**src/rtl/capture_ctrl_pkg.sv**
```systemverilog
// Shared types and constants for the capture run controller.
package capture_pkg;

  typedef enum logic [1:0] {
    IDLE  = 2'd0,
    ARMED = 2'd1,
    POST  = 2'd2,
    DONE  = 2'd3
  } state_t;

  // Wide all-ones value; users slice it down to their counter width (up to 64 bits).
  localparam logic [63:0] NUM_SAT = '1;

endpackage

```
**src/rtl/capture_ctrl_if.sv**
```systemverilog
// Sample stream bundle between the sampler, the run controller and capture storage.
interface capture_if #(parameter int SDW = 32) ();

  logic [SDW-1:0] sti_tdata;
  logic           sti_trigger;
  logic           sti_tvalid;
  logic           sti_tready;

  logic [SDW-1:0] sto_tdata;
  logic           sto_trigger;
  logic           sto_tlast;
  logic           sto_tvalid;
  logic           sto_tready;

  modport master (
    input  sti_tdata, sti_trigger, sti_tvalid,
    output sti_tready,
    output sto_tdata, sto_trigger, sto_tlast, sto_tvalid,
    input  sto_tready
  );

  modport slave (
    output sti_tdata, sti_trigger, sti_tvalid,
    input  sti_tready,
    input  sto_tdata, sto_trigger, sto_tlast, sto_tvalid,
    output sto_tready
  );

endinterface

```
**src/rtl/capture_ctrl_str_reg.sv**
```systemverilog
// Generic single-stage valid/ready register slice with a hard flush.
module str_reg #(
  parameter int DW = 8
) (
  input  logic          clk,
  input  logic          rst,
  input  logic          flush,
  input  logic [DW-1:0] in_data,
  input  logic          in_valid,
  output logic          in_ready,
  output logic [DW-1:0] out_data,
  output logic          out_valid,
  input  logic          out_ready
);

  assign in_ready = ~out_valid | out_ready;

  // Flush drops the held word without waiting for the consumer.
  always_ff @(posedge clk or posedge rst) begin
    if (rst) begin
      out_valid <= 1'b0;
      out_data  <= '0;
    end else if (flush) begin
      out_valid <= 1'b0;
    end else if (in_valid && in_ready) begin
      out_valid <= 1'b1;
      out_data  <= in_data;
    end else if (out_ready) begin
      out_valid <= 1'b0;
    end
  end

endmodule

```
**src/rtl/capture_ctrl.sv**
```systemverilog
// Capture run controller: arms on command, forwards pre-trigger samples, then a
// fixed number of post-trigger samples ending in tlast.
module capture_ctrl
  import capture_pkg::*;
#(
  parameter int SDW = 32,
  parameter int SNW = 32
) (
  input  logic           clk,
  input  logic           rst,
  input  logic           cmd_arm,
  input  logic           cmd_abort,
  input  logic [SNW-1:0] cfg_post,
  output logic           sts_armed,
  output logic           sts_run,
  output logic           sts_done,
  output logic [SNW-1:0] sts_num,
  capture_if.master      stream
);

  localparam logic [SNW-1:0] SAT = NUM_SAT[SNW-1:0];

  state_t         state;
  logic [SNW-1:0] post_r;
  logic [SNW-1:0] cnt;
  logic           forwarding;
  logic           slice_ready;
  logic           load;
  logic           is_trig;
  logic           is_last;
  logic [SDW+1:0] load_word;
  logic [SDW+1:0] out_word;
  logic [SNW-1:0] num_inc;

  assign forwarding = (state == ARMED) || (state == POST);
  assign stream.sti_tready = forwarding ? slice_ready : 1'b1;
  assign load = forwarding & stream.sti_tvalid & slice_ready & ~cmd_abort;
  assign is_trig = (state == ARMED) & stream.sti_trigger;
  // POST is only entered with post_r >= 1, so post_r-1 never wraps there.
  assign is_last = (is_trig & (post_r == '0))
                 | ((state == POST) & (cnt == post_r - 1'b1));
  assign load_word = {is_trig, is_last, stream.sti_tdata};
  assign num_inc = (sts_num == SAT) ? sts_num : sts_num + 1'b1;

  str_reg #(.DW(SDW + 2)) u_out (
    .clk       (clk),
    .rst       (rst),
    .flush     (cmd_abort),
    .in_data   (load_word),
    .in_valid  (load),
    .in_ready  (slice_ready),
    .out_data  (out_word),
    .out_valid (stream.sto_tvalid),
    .out_ready (stream.sto_tready)
  );

  assign {stream.sto_trigger, stream.sto_tlast, stream.sto_tdata} = out_word;

  // Status flags are written alongside the state so they always mirror it.
  always_ff @(posedge clk or posedge rst) begin
    if (rst) begin
      state     <= IDLE;
      post_r    <= '0;
      cnt       <= '0;
      sts_num   <= '0;
      sts_armed <= 1'b0;
      sts_run   <= 1'b0;
      sts_done  <= 1'b0;
    end else if (cmd_abort) begin
      state     <= IDLE;
      cnt       <= '0;
      sts_armed <= 1'b0;
      sts_run   <= 1'b0;
      sts_done  <= 1'b0;
    end else begin
      case (state)
        IDLE, DONE: begin
          if (cmd_arm) begin
            state     <= ARMED;
            post_r    <= cfg_post;
            cnt       <= '0;
            sts_num   <= '0;
            sts_armed <= 1'b1;
            sts_run   <= 1'b1;
            sts_done  <= 1'b0;
          end
        end
        ARMED: begin
          if (load) begin
            sts_num <= num_inc;
            if (is_trig) begin
              sts_armed <= 1'b0;
              if (is_last) begin
                state    <= DONE;
                sts_run  <= 1'b0;
                sts_done <= 1'b1;
              end else begin
                state <= POST;
              end
            end
          end
        end
        POST: begin
          if (load) begin
            sts_num <= num_inc;
            cnt     <= cnt + 1'b1;
            if (is_last) begin
              state    <= DONE;
              sts_run  <= 1'b0;
              sts_done <= 1'b1;
            end
          end
        end
        default: begin
          state <= IDLE;
        end
      endcase
    end
  end

endmodule
```
**src/flat_wrapper.sv**
```systemverilog
// flat-port wrapper written by rule: the top's interface ports become plain ports
module capture_ctrl_flat import capture_pkg::*;
#(
  parameter int SDW = 32,
  parameter int SNW = 32
)
  (clk, rst, cmd_arm, cmd_abort, cfg_post, sts_armed, sts_run, sts_done, sts_num, stream_sti_tdata, stream_sti_trigger, stream_sti_tvalid, stream_sti_tready, stream_sto_tdata, stream_sto_trigger, stream_sto_tlast, stream_sto_tvalid, stream_sto_tready);
  capture_if #(.SDW(SDW)) stream_i ();
  input  logic clk;
  input  logic rst;
  input  logic cmd_arm;
  input  logic cmd_abort;
  input  logic [SNW-1:0] cfg_post;
  output logic sts_armed;
  output logic sts_run;
  output logic sts_done;
  output logic [SNW-1:0] sts_num;
  input wire logic [$bits(stream_i.sti_tdata)-1:0] stream_sti_tdata;
  input wire logic [$bits(stream_i.sti_trigger)-1:0] stream_sti_trigger;
  input wire logic [$bits(stream_i.sti_tvalid)-1:0] stream_sti_tvalid;
  output wire logic [$bits(stream_i.sti_tready)-1:0] stream_sti_tready;
  output wire logic [$bits(stream_i.sto_tdata)-1:0] stream_sto_tdata;
  output wire logic [$bits(stream_i.sto_trigger)-1:0] stream_sto_trigger;
  output wire logic [$bits(stream_i.sto_tlast)-1:0] stream_sto_tlast;
  output wire logic [$bits(stream_i.sto_tvalid)-1:0] stream_sto_tvalid;
  input wire logic [$bits(stream_i.sto_tready)-1:0] stream_sto_tready;
  assign stream_i.sti_tdata = stream_sti_tdata;
  assign stream_i.sti_trigger = stream_sti_trigger;
  assign stream_i.sti_tvalid = stream_sti_tvalid;
  assign stream_sti_tready = stream_i.sti_tready;
  assign stream_sto_tdata = stream_i.sto_tdata;
  assign stream_sto_trigger = stream_i.sto_trigger;
  assign stream_sto_tlast = stream_i.sto_tlast;
  assign stream_sto_tvalid = stream_i.sto_tvalid;
  assign stream_i.sto_tready = stream_sto_tready;
  capture_ctrl #(.SDW(SDW), .SNW(SNW)) u_core (.clk(clk), .rst(rst), .cmd_arm(cmd_arm), .cmd_abort(cmd_abort), .cfg_post(cfg_post), .sts_armed(sts_armed), .sts_run(sts_run), .sts_done(sts_done), .sts_num(sts_num), .stream(stream_i));
endmodule
```
**config.mk**
```make
export PLATFORM = ihp-sg13g2
export DESIGN_NAME = capture_ctrl_flat
export DESIGN_NICKNAME = d
export VERILOG_FILES = /design/src/rtl/capture_ctrl_pkg.sv /design/src/rtl/capture_ctrl_if.sv /design/src/rtl/capture_ctrl_str_reg.sv /design/src/rtl/capture_ctrl.sv /design/src/flat_wrapper.sv
export SDC_FILE = /design/constraint.sdc
export NUM_CORES = 1
export LEC_CHECK = 0
export ABC_CLOCK_PERIOD_IN_PS = 2500
export BUFFER_PORTS_ARGS = -buffer_cell sg13g2_buf_4
export CORE_UTILIZATION = 52
export CTS_BUF_LIST = sg13g2_buf_8
export CTS_CLUSTER_DIAMETER = 100
export CTS_CLUSTER_SIZE = 6
export DETAILED_ROUTE_END_ITERATION = 10
export GPL_ROUTABILITY_DRIVEN = 0
export PLACE_DENSITY = 0.79
export SLEW_MARGIN = 20
export SYNTH_ARGS = -nofsm -noshare
export SYNTH_HDL_FRONTEND = slang
export SYNTH_SLANG_ARGS = --single-unit
```
**constraint.sdc**
```tcl
create_clock -name clk -period 2.5 [get_ports clk]
set_input_delay 0.125 -clock clk [delete_from_list [all_inputs] [get_ports clk]]
set_output_delay 0.125 -clock clk [all_outputs]
set_load 0.1 [all_outputs]
```
==> results of run 1 <==
==> cells by family (layout without fill, tap and decap cells) <==
group                  after synthesis  after routing  share of synthesized area
AO/OA/AOI/OAI                      159            159                     0.1096
XOR/XNOR                            44             44                    0.04636
buffers and inverters              101            338                    0.05743
flip-flops                         136            136                     0.4837
multiplexers                        66             66                    0.08693
AND/OR/NAND/NOR                    316            316                     0.2160
==> worst max path at each step <==
stage,startpoint,to,slack [ns],depth (start not counted)
3_3_place_gp,u_core.sts_num[1],u_core.sts_num[21],0.63,9
5_1_grt,u_core.sts_num[1],u_core.sts_num[22],0.30,9
2_1_floorplan,u_core.sts_num[1],u_core.sts_num[4],0.48,11
4_1_cts,u_core.sts_num[1],u_core.sts_num[22],0.52,9
3_5_place_dp,u_core.sts_num[1],u_core.sts_num[22],0.52,9
6_report,u_core.sts_num[1],u_core.sts_num[22],0.49,9
==> state kept, by name, summed over array words and instances (netlist names), 2 cells and up <==
register / count
u_core.post_r: 32
u_core.state: 2
u_core.cnt: 32
u_core.u_out.out_data: 34
u_core.sts_num: 32
==> power by group through the flow <==
stage	registers, uW	logic [uW]	clock network (uW)
after CTS	3510	1550	2170
final	3510	1580	2180
after global placement	3520	1500	0
after detailed placement	3530	1510	0
after floorplan	4090	523	0
after global routing	3540	1660	2300
==> cells in the mapped netlist, types with 2 or more instances <==
| cell | n | area share |
|---|---|---|
| sg13g2_nor2b_1 | 13 | 0.0086 |
| sg13g2_and4_1 | 4 | 0.0042 |
| sg13g2_nor4_2 | 2 | 0.0032 |
| sg13g2_nand2_1 | 46 | 0.024 |
| sg13g2_or3_1 | 13 | 0.012 |
| sg13g2_nand3_1 | 49 | 0.032 |
| sg13g2_o21ai_1 | 106 | 0.070 |
| sg13g2_inv_1 | 25 | 0.0099 |
| sg13g2_buf_2 | 8 | 0.0053 |
| sg13g2_buf_8 | 5 | 0.0086 |
| sg13g2_nor2_1 | 57 | 0.030 |
| sg13g2_a22oi_1 | 3 | 0.0024 |
| sg13g2_or2_1 | 7 | 0.0046 |
| sg13g2_or4_1 | 5 | 0.0053 |
| sg13g2_nand3b_1 | 5 | 0.0046 |
| sg13g2_and2_1 | 16 | 0.011 |
| sg13g2_and3_1 | 13 | 0.012 |
| sg13g2_nand2b_1 | 17 | 0.011 |
| sg13g2_buf_1 | 62 | 0.033 |
| sg13g2_mux2_1 | 66 | 0.087 |
| sg13g2_nor3_2 | 5 | 0.0059 |
| sg13g2_a21oi_1 | 35 | 0.023 |
| sg13g2_nand4_1 | 21 | 0.017 |
| sg13g2_xnor2_1 | 34 | 0.036 |
| sg13g2_nor4_1 | 18 | 0.014 |
| sg13g2_dfrbpq_1 | 136 | 0.48 |
| sg13g2_a221oi_1 | 4 | 0.0042 |
| sg13g2_nor3_1 | 24 | 0.016 |
| sg13g2_xor2_1 | 10 | 0.011 |
| sg13g2_a21o_1 | 11 | 0.010 |
==> per-layer routing <==
layer	wire length [um]	track usage
Metal2	16640	0.2642
Metal3	12190	0.1453
Metal4	1167	0.003856
Metal5	0	0
==> final cells by class <==
type	count	area (sq um)	share of cell area
multi-input cells	585	6321	0.3575
clock inverters	8	43.55	0.002463
repair buffers	256	3362	0.1901
inverters	25	137.9	0.007798
clock buffers	49	1156	0.06536
flip-flops and latches	136	6662	0.3768
==> through the flow <==
stage	instance area (sq um)	hold WS [ns]	utilization
6_report	17680	0.02248	0.6865
5_1_grt	17680	-0.00007264	0.6865
4_1_cts	17290	0.0001515	0.6713
3_5_place_dp	15620	0.2985	0.6064
3_3_place_gp	15620	0.2892	0.6064
2_1_floorplan	13780	0.2206	-
==> worst max-delay path: stages (launching register included) <==
cell and delay, ns:
sg13g2_dfrbpq_1 0.24, sg13g2_nand3_1 0.20, sg13g2_nor4_2 0.31, sg13g2_nand4_1 0.27
sg13g2_o21ai_1 0.17, sg13g2_and2_1 0.16, sg13g2_buf_1 0.16, sg13g2_buf_1 0.20
sg13g2_o21ai_1 0.11, sg13g2_o21ai_1 0.05
==> metrics.txt, run 1 <==
Clk Tree Root Cell=sg13g2_buf_8; total negative setup slack=0 ns; final critical path time including I/O delays and setup=2.008 ns; port buffer count=141; number of buffers created by CTS=49; worst-case reg-to-reg path depth=9; endpoint kind of the worst setup timing path=flip-flop; number of routed nets with antenna violations=0; worst supply voltage drop on vdd=0.004626 V; headroom to the max-slew limit=0.7578; Worst Hold Endpoint=u_core.post_r[15]; post-route clock period utilization=0.8033; unrepaired setup endpoints after global routing=false; net count of the mapped netlist=893; internal power component=5344 uW; count of different cell masters after synthesis=32; switching power share of the total=0.2653; area overhead of the layout relative to synthesis=28.37%; instance count along the most critical hold path=2; clock network fraction of design power=0.299; total power consumption of the routed design=7275 uW; Crit Path Category=reg -> reg; total via count after detailed routing=6808; share of power burned in combinational logic=0.218; switching pwr=1930 uW; initial antenna violation count=0; Die Y=197.8 um; Antenna Cells=0; vias per cell=6.429; Hold Path Class=in -> reg; Worst-Skew Late Latency=0.31 ns; number of detailed-route iterations in the first pass=4; DRC=0; 1st-iter DRT viols=595; highest-count cells in the layout ignoring fill and taps=141 x sg13g2_buf_4, 136 x sg13g2_dfrbpq_1, 106 x sg13g2_o21ai_1, 66 x sg13g2_mux2_1, 62 x sg13g2_buf_1; fill cell count=1163; proportion of power drawn by flip-flops and latches=0.483; Final Hold Viols=0; die area=39110 sq um; Power Dens Cells=411.4 nW/um^2; total track usage=0.09998; total number of placement rows=42; Post-CTS Setup Inserts=0; sequential-to-total area share from yosys stat=0.4837; run status=finished, violations left; Mapped Cells=822; number of ports placed on the die boundary=142; fraction of final layout cells sized beyond drive strength 1=0.1879; number of maximum-capacitance constraint violations=0; required time worst endpoint=2.67 ns; leading cell type in the layout, fill and taps excluded=sg13g2_buf_4; Mean Syn Cell Area=16.76 sq um; initial cell density of the core=0.5348; wire length of the first global-routing pass=45520 um; number of cells in the design after placement=949; tap cell count=0; largest buffer count on any clock path=3; maximum frequency from static timing analysis=0.4979 GHz; pins over their fanout limit=1; number of storage elements in the synthesis netlist=136; # resized after CTS=0; min setup slack post-route=0.4917 ns; Clock Sink Count=136; floorplan core area=25760 sq um; cell area after synthesis=13770 sq um; kind of launch point of the worst setup path=flip-flop; maximum number of pins on one net before global-route repair=17; worst r2r dst=u_core.sts_num[22]; die span in x=197.8 um; commonest register cell after synthesis=sg13g2_dfrbpq_1; min-delay src=cfg_post[15]; detailed-route wire length=30000 um; launch point of the worst reg-to-reg path=u_core.sts_num[1]; pre-CTS setup slack=0.5229 ns; Leak=0.6524 uW; depth of the CTS H-tree=5; WL/cell=28.33 um; peak fanout along the critical path=8; Congestion Overflow GR=0; number of buffers added to fix hold violations after cts=29; violated checks=fanout limit; register-to-register setup slack=0.49 ns; CTS tree=done; clock-pin slew on the worst setup and hold paths=0.02 ns; Final Slew Violations=0; number of cells in the finished layout apart from fillers=1059; HPWL reported at the end of detailed placement=21850 um; Final Setup Violations=0; arrival time reported for the critical path endpoint=2.18 ns; setup clock skew after layout=0.009990 ns; vias in the first global route=6701; measured slew at the worst slew-check pin=0.6073 ns; Layout Nets=1124; Yosys warning count=1
Note: power is estimated with default switching activity, not from simulation.
==> run 2: changes to the inputs <==
--- a/config.mk
+++ b/config.mk
@@ -5,7 +5,8 @@
 export SDC_FILE = /design/constraint.sdc
 export NUM_CORES = 1
 export LEC_CHECK = 0
-export ABC_CLOCK_PERIOD_IN_PS = 2500
+export ABC_AREA = 1
+export ABC_CLOCK_PERIOD_IN_PS = 1700
 export BUFFER_PORTS_ARGS = -buffer_cell sg13g2_buf_4
 export CORE_UTILIZATION = 52
 export CTS_BUF_LIST = sg13g2_buf_8
==> constraint.sdc (replaced) <==
create_clock -name clk -period 1.7 [get_ports clk]
set_input_delay 0.085 -clock clk [delete_from_list [all_inputs] [get_ports clk]]
set_output_delay 0.085 -clock clk [all_outputs]
set_load 0.1 [all_outputs]
==> run 2 against run 1 <==
  * The run ends with fanout limit, setup timing unresolved
  * Wire length is 21% higher
  * Utilization is 14 points higher
  * Synthesized cell count is 2.2% higher
  * Total power is 92% higher
  * Sequential share of layout area is 4.8 points lower
  * Largest power group unchanged
  * Largest cell class unchanged
  * Non-clock buffer count is 260 higher
  * Setup slack worse by 1.5 ns
==> metrics.txt, run 2 <==
gate family responsible for the most delay along the worst path=buffers and inverters (was simple AND/OR/NAND/NOR gates); Congestion Overflow GR=0 (unchanged); Yosys top cell by area=sg13g2_dfrbpq_1 (unchanged); Final Hold Viols=0 (unchanged); number of cells in the finished layout apart from fillers=1385 (was 1059); port buffer count=141 (unchanged); die span in x=194.5 um (was 197.8 um); top cells by area in the synthesized netlist=sg13g2_dfrbpq_1 50%, sg13g2_mux2_1 6.3%, sg13g2_nor2_1 5.8%, sg13g2_nand2_2 5.3%, sg13g2_nand2_1 4.9% (was sg13g2_dfrbpq_1 48%, sg13g2_mux2_1 8.7%, sg13g2_o21ai_1 7.0%, sg13g2_xnor2_1 3.6%, sg13g2_buf_1 3.3%); vias per cell=5.780 (was 6.429); leading cell type in the layout, fill and taps excluded=sg13g2_buf_1 (was sg13g2_buf_4); number of routed nets with antenna violations=0 (unchanged); DRC=0 (unchanged); share of Yosys cell area claimed by the top area cell type=0.5034 (was 0.4837); maximum frequency from static timing analysis=0.3650 GHz (was 0.4979 GHz); fraction of final layout cells sized beyond drive strength 1=0.2910 (was 0.1879); net count of the mapped netlist=911 (was 893); unrepaired setup endpoints after global routing=true (was false); cell area after synthesis=13230 sq um (was 13770 sq um); CTS tree=done (unchanged); most repeated library cell on the critical path=sg13g2_buf_1 (was sg13g2_o21ai_1); area of combinational cells with multiple inputs=6071 sq um (was 6321 sq um); Crit Path Category=reg -> reg (unchanged); WL/cell=26.11 um (was 28.33 um); area overhead of the layout relative to synthesis=53.30% (was 28.37%); sequential-to-total area share from yosys stat=0.5034 (was 0.4837); DR WL Metal4=2793 um (was 1167 um); hold slack final=0.04624 ns (was 0.02248 ns); peak per-stage delay on the critical path=0.20 ns (was 0.31 ns); Layout Nets=1450 (was 1124); endpoint kind of the worst setup timing path=flip-flop (unchanged); measured slew at the worst slew-check pin=0.3414 ns (was 0.6073 ns); kind of launch point of the worst setup path=flip-flop (unchanged); pins over their fanout limit=1 (unchanged); required time worst endpoint=1.88 ns (was 2.67 ns); number of maximum-capacitance constraint violations=0 (unchanged); slowest CP cell=sg13g2_dfrbpq_2 (was sg13g2_nor4_2); 1st-iter DRT viols=587 (was 595); peak fanout along the critical path=4 (was 8); total power consumption of the routed design=13980 uW (was 7275 uW); headroom to the max-slew limit=0.8638 (was 0.7578); Clock Sink Count=136 (unchanged); highest-count cells in the layout ignoring fill and taps=267 x sg13g2_buf_1, 143 x sg13g2_buf_4, 130 x sg13g2_dfrbpq_1, 93 x sg13g2_nand2_2, 91 x sg13g2_inv_1 (was 141 x sg13g2_buf_4, 136 x sg13g2_dfrbpq_1, 106 x sg13g2_o21ai_1, 66 x sg13g2_mux2_1, 62 x sg13g2_buf_1); Clk Tree Root Cell=sg13g2_buf_8 (unchanged); final critical path time including I/O delays and setup=2.740 ns (was 2.008 ns); number of cells in the design after placement=1168 (was 949); tap cell count=0 (unchanged); Mapped Cells=840 (was 822); Final Setup Violations=61 (was 0); total track usage=0.1202 (was 0.09998); Routed Metal3 length=12880 um (was 12190 um); vias in the first global route=7827 (was 6701); HPWL reported at the end of detailed placement=21370 um (was 21850 um); Power Dens Cells=688.8 nW/um^2 (was 411.4 nW/um^2); min setup slack post-route=-1.040 ns (was 0.4917 ns); Mean Syn Cell Area=15.76 sq um (was 16.76 sq um); largest buffer count on any clock path=3 (unchanged); wire length of the first global-routing pass=53110 um (was 45520 um); number of ports placed on the die boundary=142 (unchanged); total via count after detailed routing=8005 (was 6808); Final Slew Violations=0 (unchanged); list of most frequent post-synthesis cells=136 x sg13g2_dfrbpq_1, 105 x sg13g2_nor2_1, 99 x sg13g2_inv_1 (was 136 x sg13g2_dfrbpq_1, 106 x sg13g2_o21ai_1, 66 x sg13g2_mux2_1); flip-flop count of the largest register, all copies and words added=34 (unchanged); Hold Path Class=in -> reg (unchanged); number of buffers created by CTS=49 (unchanged); Worst-Skew Late Latency=0.31 ns (about the same); die area=37840 sq um (was 39110 sq um); run status=finished, violations left (unchanged); Leak=0.4741 uW (was 0.6524 uW); total number of placement rows=41 (was 42); number of detailed-route iterations in the first pass=5 (was 4); register with the most flip-flops=u_core.u_out.out_data (unchanged); fill cell count=869 (was 1163); detailed-route wire length=36160 um (was 30000 um); initial antenna violation count=0 (unchanged); buffering stage count on the worst path with inverters included=23 (was 2); maximum number of pins on one net before global-route repair=17 (unchanged); depth of the CTS H-tree=5 (unchanged); count of different cell masters after synthesis=29 (was 32); floorplan core area=24620 sq um (was 25760 sq um); initial cell density of the core=0.5375 (was 0.5348); setup clock skew after layout=0.009907 ns (was 0.009990 ns); number of storage elements in the synthesis netlist=136 (unchanged); violated checks=fanout limit, setup timing (was fanout limit); most common cell in the netlist=sg13g2_dfrbpq_1 (unchanged); Die Y=194.5 um (was 197.8 um); clock-pin slew on the worst setup and hold paths=0.03 ns (was 0.02 ns); post-route clock period utilization=1.612 (was 0.8033); Yosys warning count=1 (unchanged); worst supply voltage drop on vdd=0.02137 V (was 0.004626 V); FF+latch area=6673 sq um (was 6662 sq um); Antenna Cells=0 (unchanged); DRT Metal2 WL=20440 um (was 16640 um); arrival time reported for the critical path endpoint=2.92 ns (was 2.18 ns); commonest register cell after synthesis=sg13g2_dfrbpq_1 (unchanged)
==> run 2: cell types whose count changed after synthesis, moves of 12 or more <==
cell            before  now
sg13g2_and2_1       16    4
sg13g2_and3_1       13    1
sg13g2_buf_1        62   21
sg13g2_inv_1        25   99
sg13g2_mux2_1       66   46
sg13g2_nand2_1      46   89
sg13g2_nand2_2       0   65
sg13g2_nand4_1      21    9
sg13g2_nor2_1       57  105
sg13g2_nor3_1       24   44
sg13g2_nor4_1       18    6
sg13g2_o21ai_1     106   35
sg13g2_or3_1        13    0
==> run 2: cell families (layout without fill, tap and decap cells) <==
logic type      count (synthesis)  after routing  share of synthesized area
simple gates                  405            405                     0.2676
flops                         136            136                     0.5034
buf+inv                       128            673                    0.06197
compound gates                 83             83                    0.05744
mux                            47             47                    0.06457
xor+xnor                       41             41                    0.04497
==> run 2: metal layers <==
layer	part of all wire	track usage	up-vias
Metal5	0.0011	0	-
Metal4	0.077	0.008458	4
Metal3	0.36	0.1539	395
Metal2	0.57	0.3411	3676
Metal1	-	-	3930
==> run 2: cell type report <==
cell class / instances / share of cell area
timing repair buffer: 516 / 0.2838
clock inverter: 8 / 0.002146
sequential: 136 / 0.3289
inverter: 100 / 0.02889
clock buffer: 49 / 0.05697
multi-input combinational: 576 / 0.2992
==> run 2: metrics by stage <==
step	setup TNS, ns	setup slack [ns]	cell area, sq um	utilization
final	-53.97	-1.040	20290	0.8240
after global placement	-27.64	-0.7546	16800	0.6823
after CTS	-34.76	-0.7689	20000	0.8122
after global routing	-66.87	-1.247	20290	0.8240
after floorplan	-51.70	-1.405	13370	-
after detailed placement	-30.73	-0.8781	16800	0.6823
==> run 2: final timing paths <==
kind	from	end	slack (ns)	cells after the start
max	u_core.cnt[1]	u_core.cnt[8]	-1.04	30
max in group asynchronous	rst	u_core.u_out.out_data[29]	1.03	4
min in group asynchronous	rst	u_core.sts_num[28]	0.21	3
min reg2reg	u_core.sts_run	u_core.sts_run	0.31	2
max reg2reg	u_core.cnt[1]	u_core.cnt[8]	-1.04	30
min	stream_sto_tready	u_core.u_out.out_valid	0.05	3
==> run 2: where the power goes <==
part / internal, uW / switching (uW) / total (uW)
clock network: 2120 / 1100 / 3220
registers: 5490 / 345 / 5830
logic: 1800 / 3120 / 4920
==> run 2: what timing repair did <==
item / in CTS / in global routing
hold endpoints to repair: 66 / 0
gates resized for setup: 36 / 61
setup buffers: 95 / 75
setup endpoints to repair: 47 / 92
pin swaps: 35 / 42
hold buffers: 65 / 0
==> run 2: worst min-delay path: stages <==
cell and delay [ns]:
sg13g2_buf_4 0.06, sg13g2_nand2b_1 0.09, sg13g2_o21ai_1 0.07
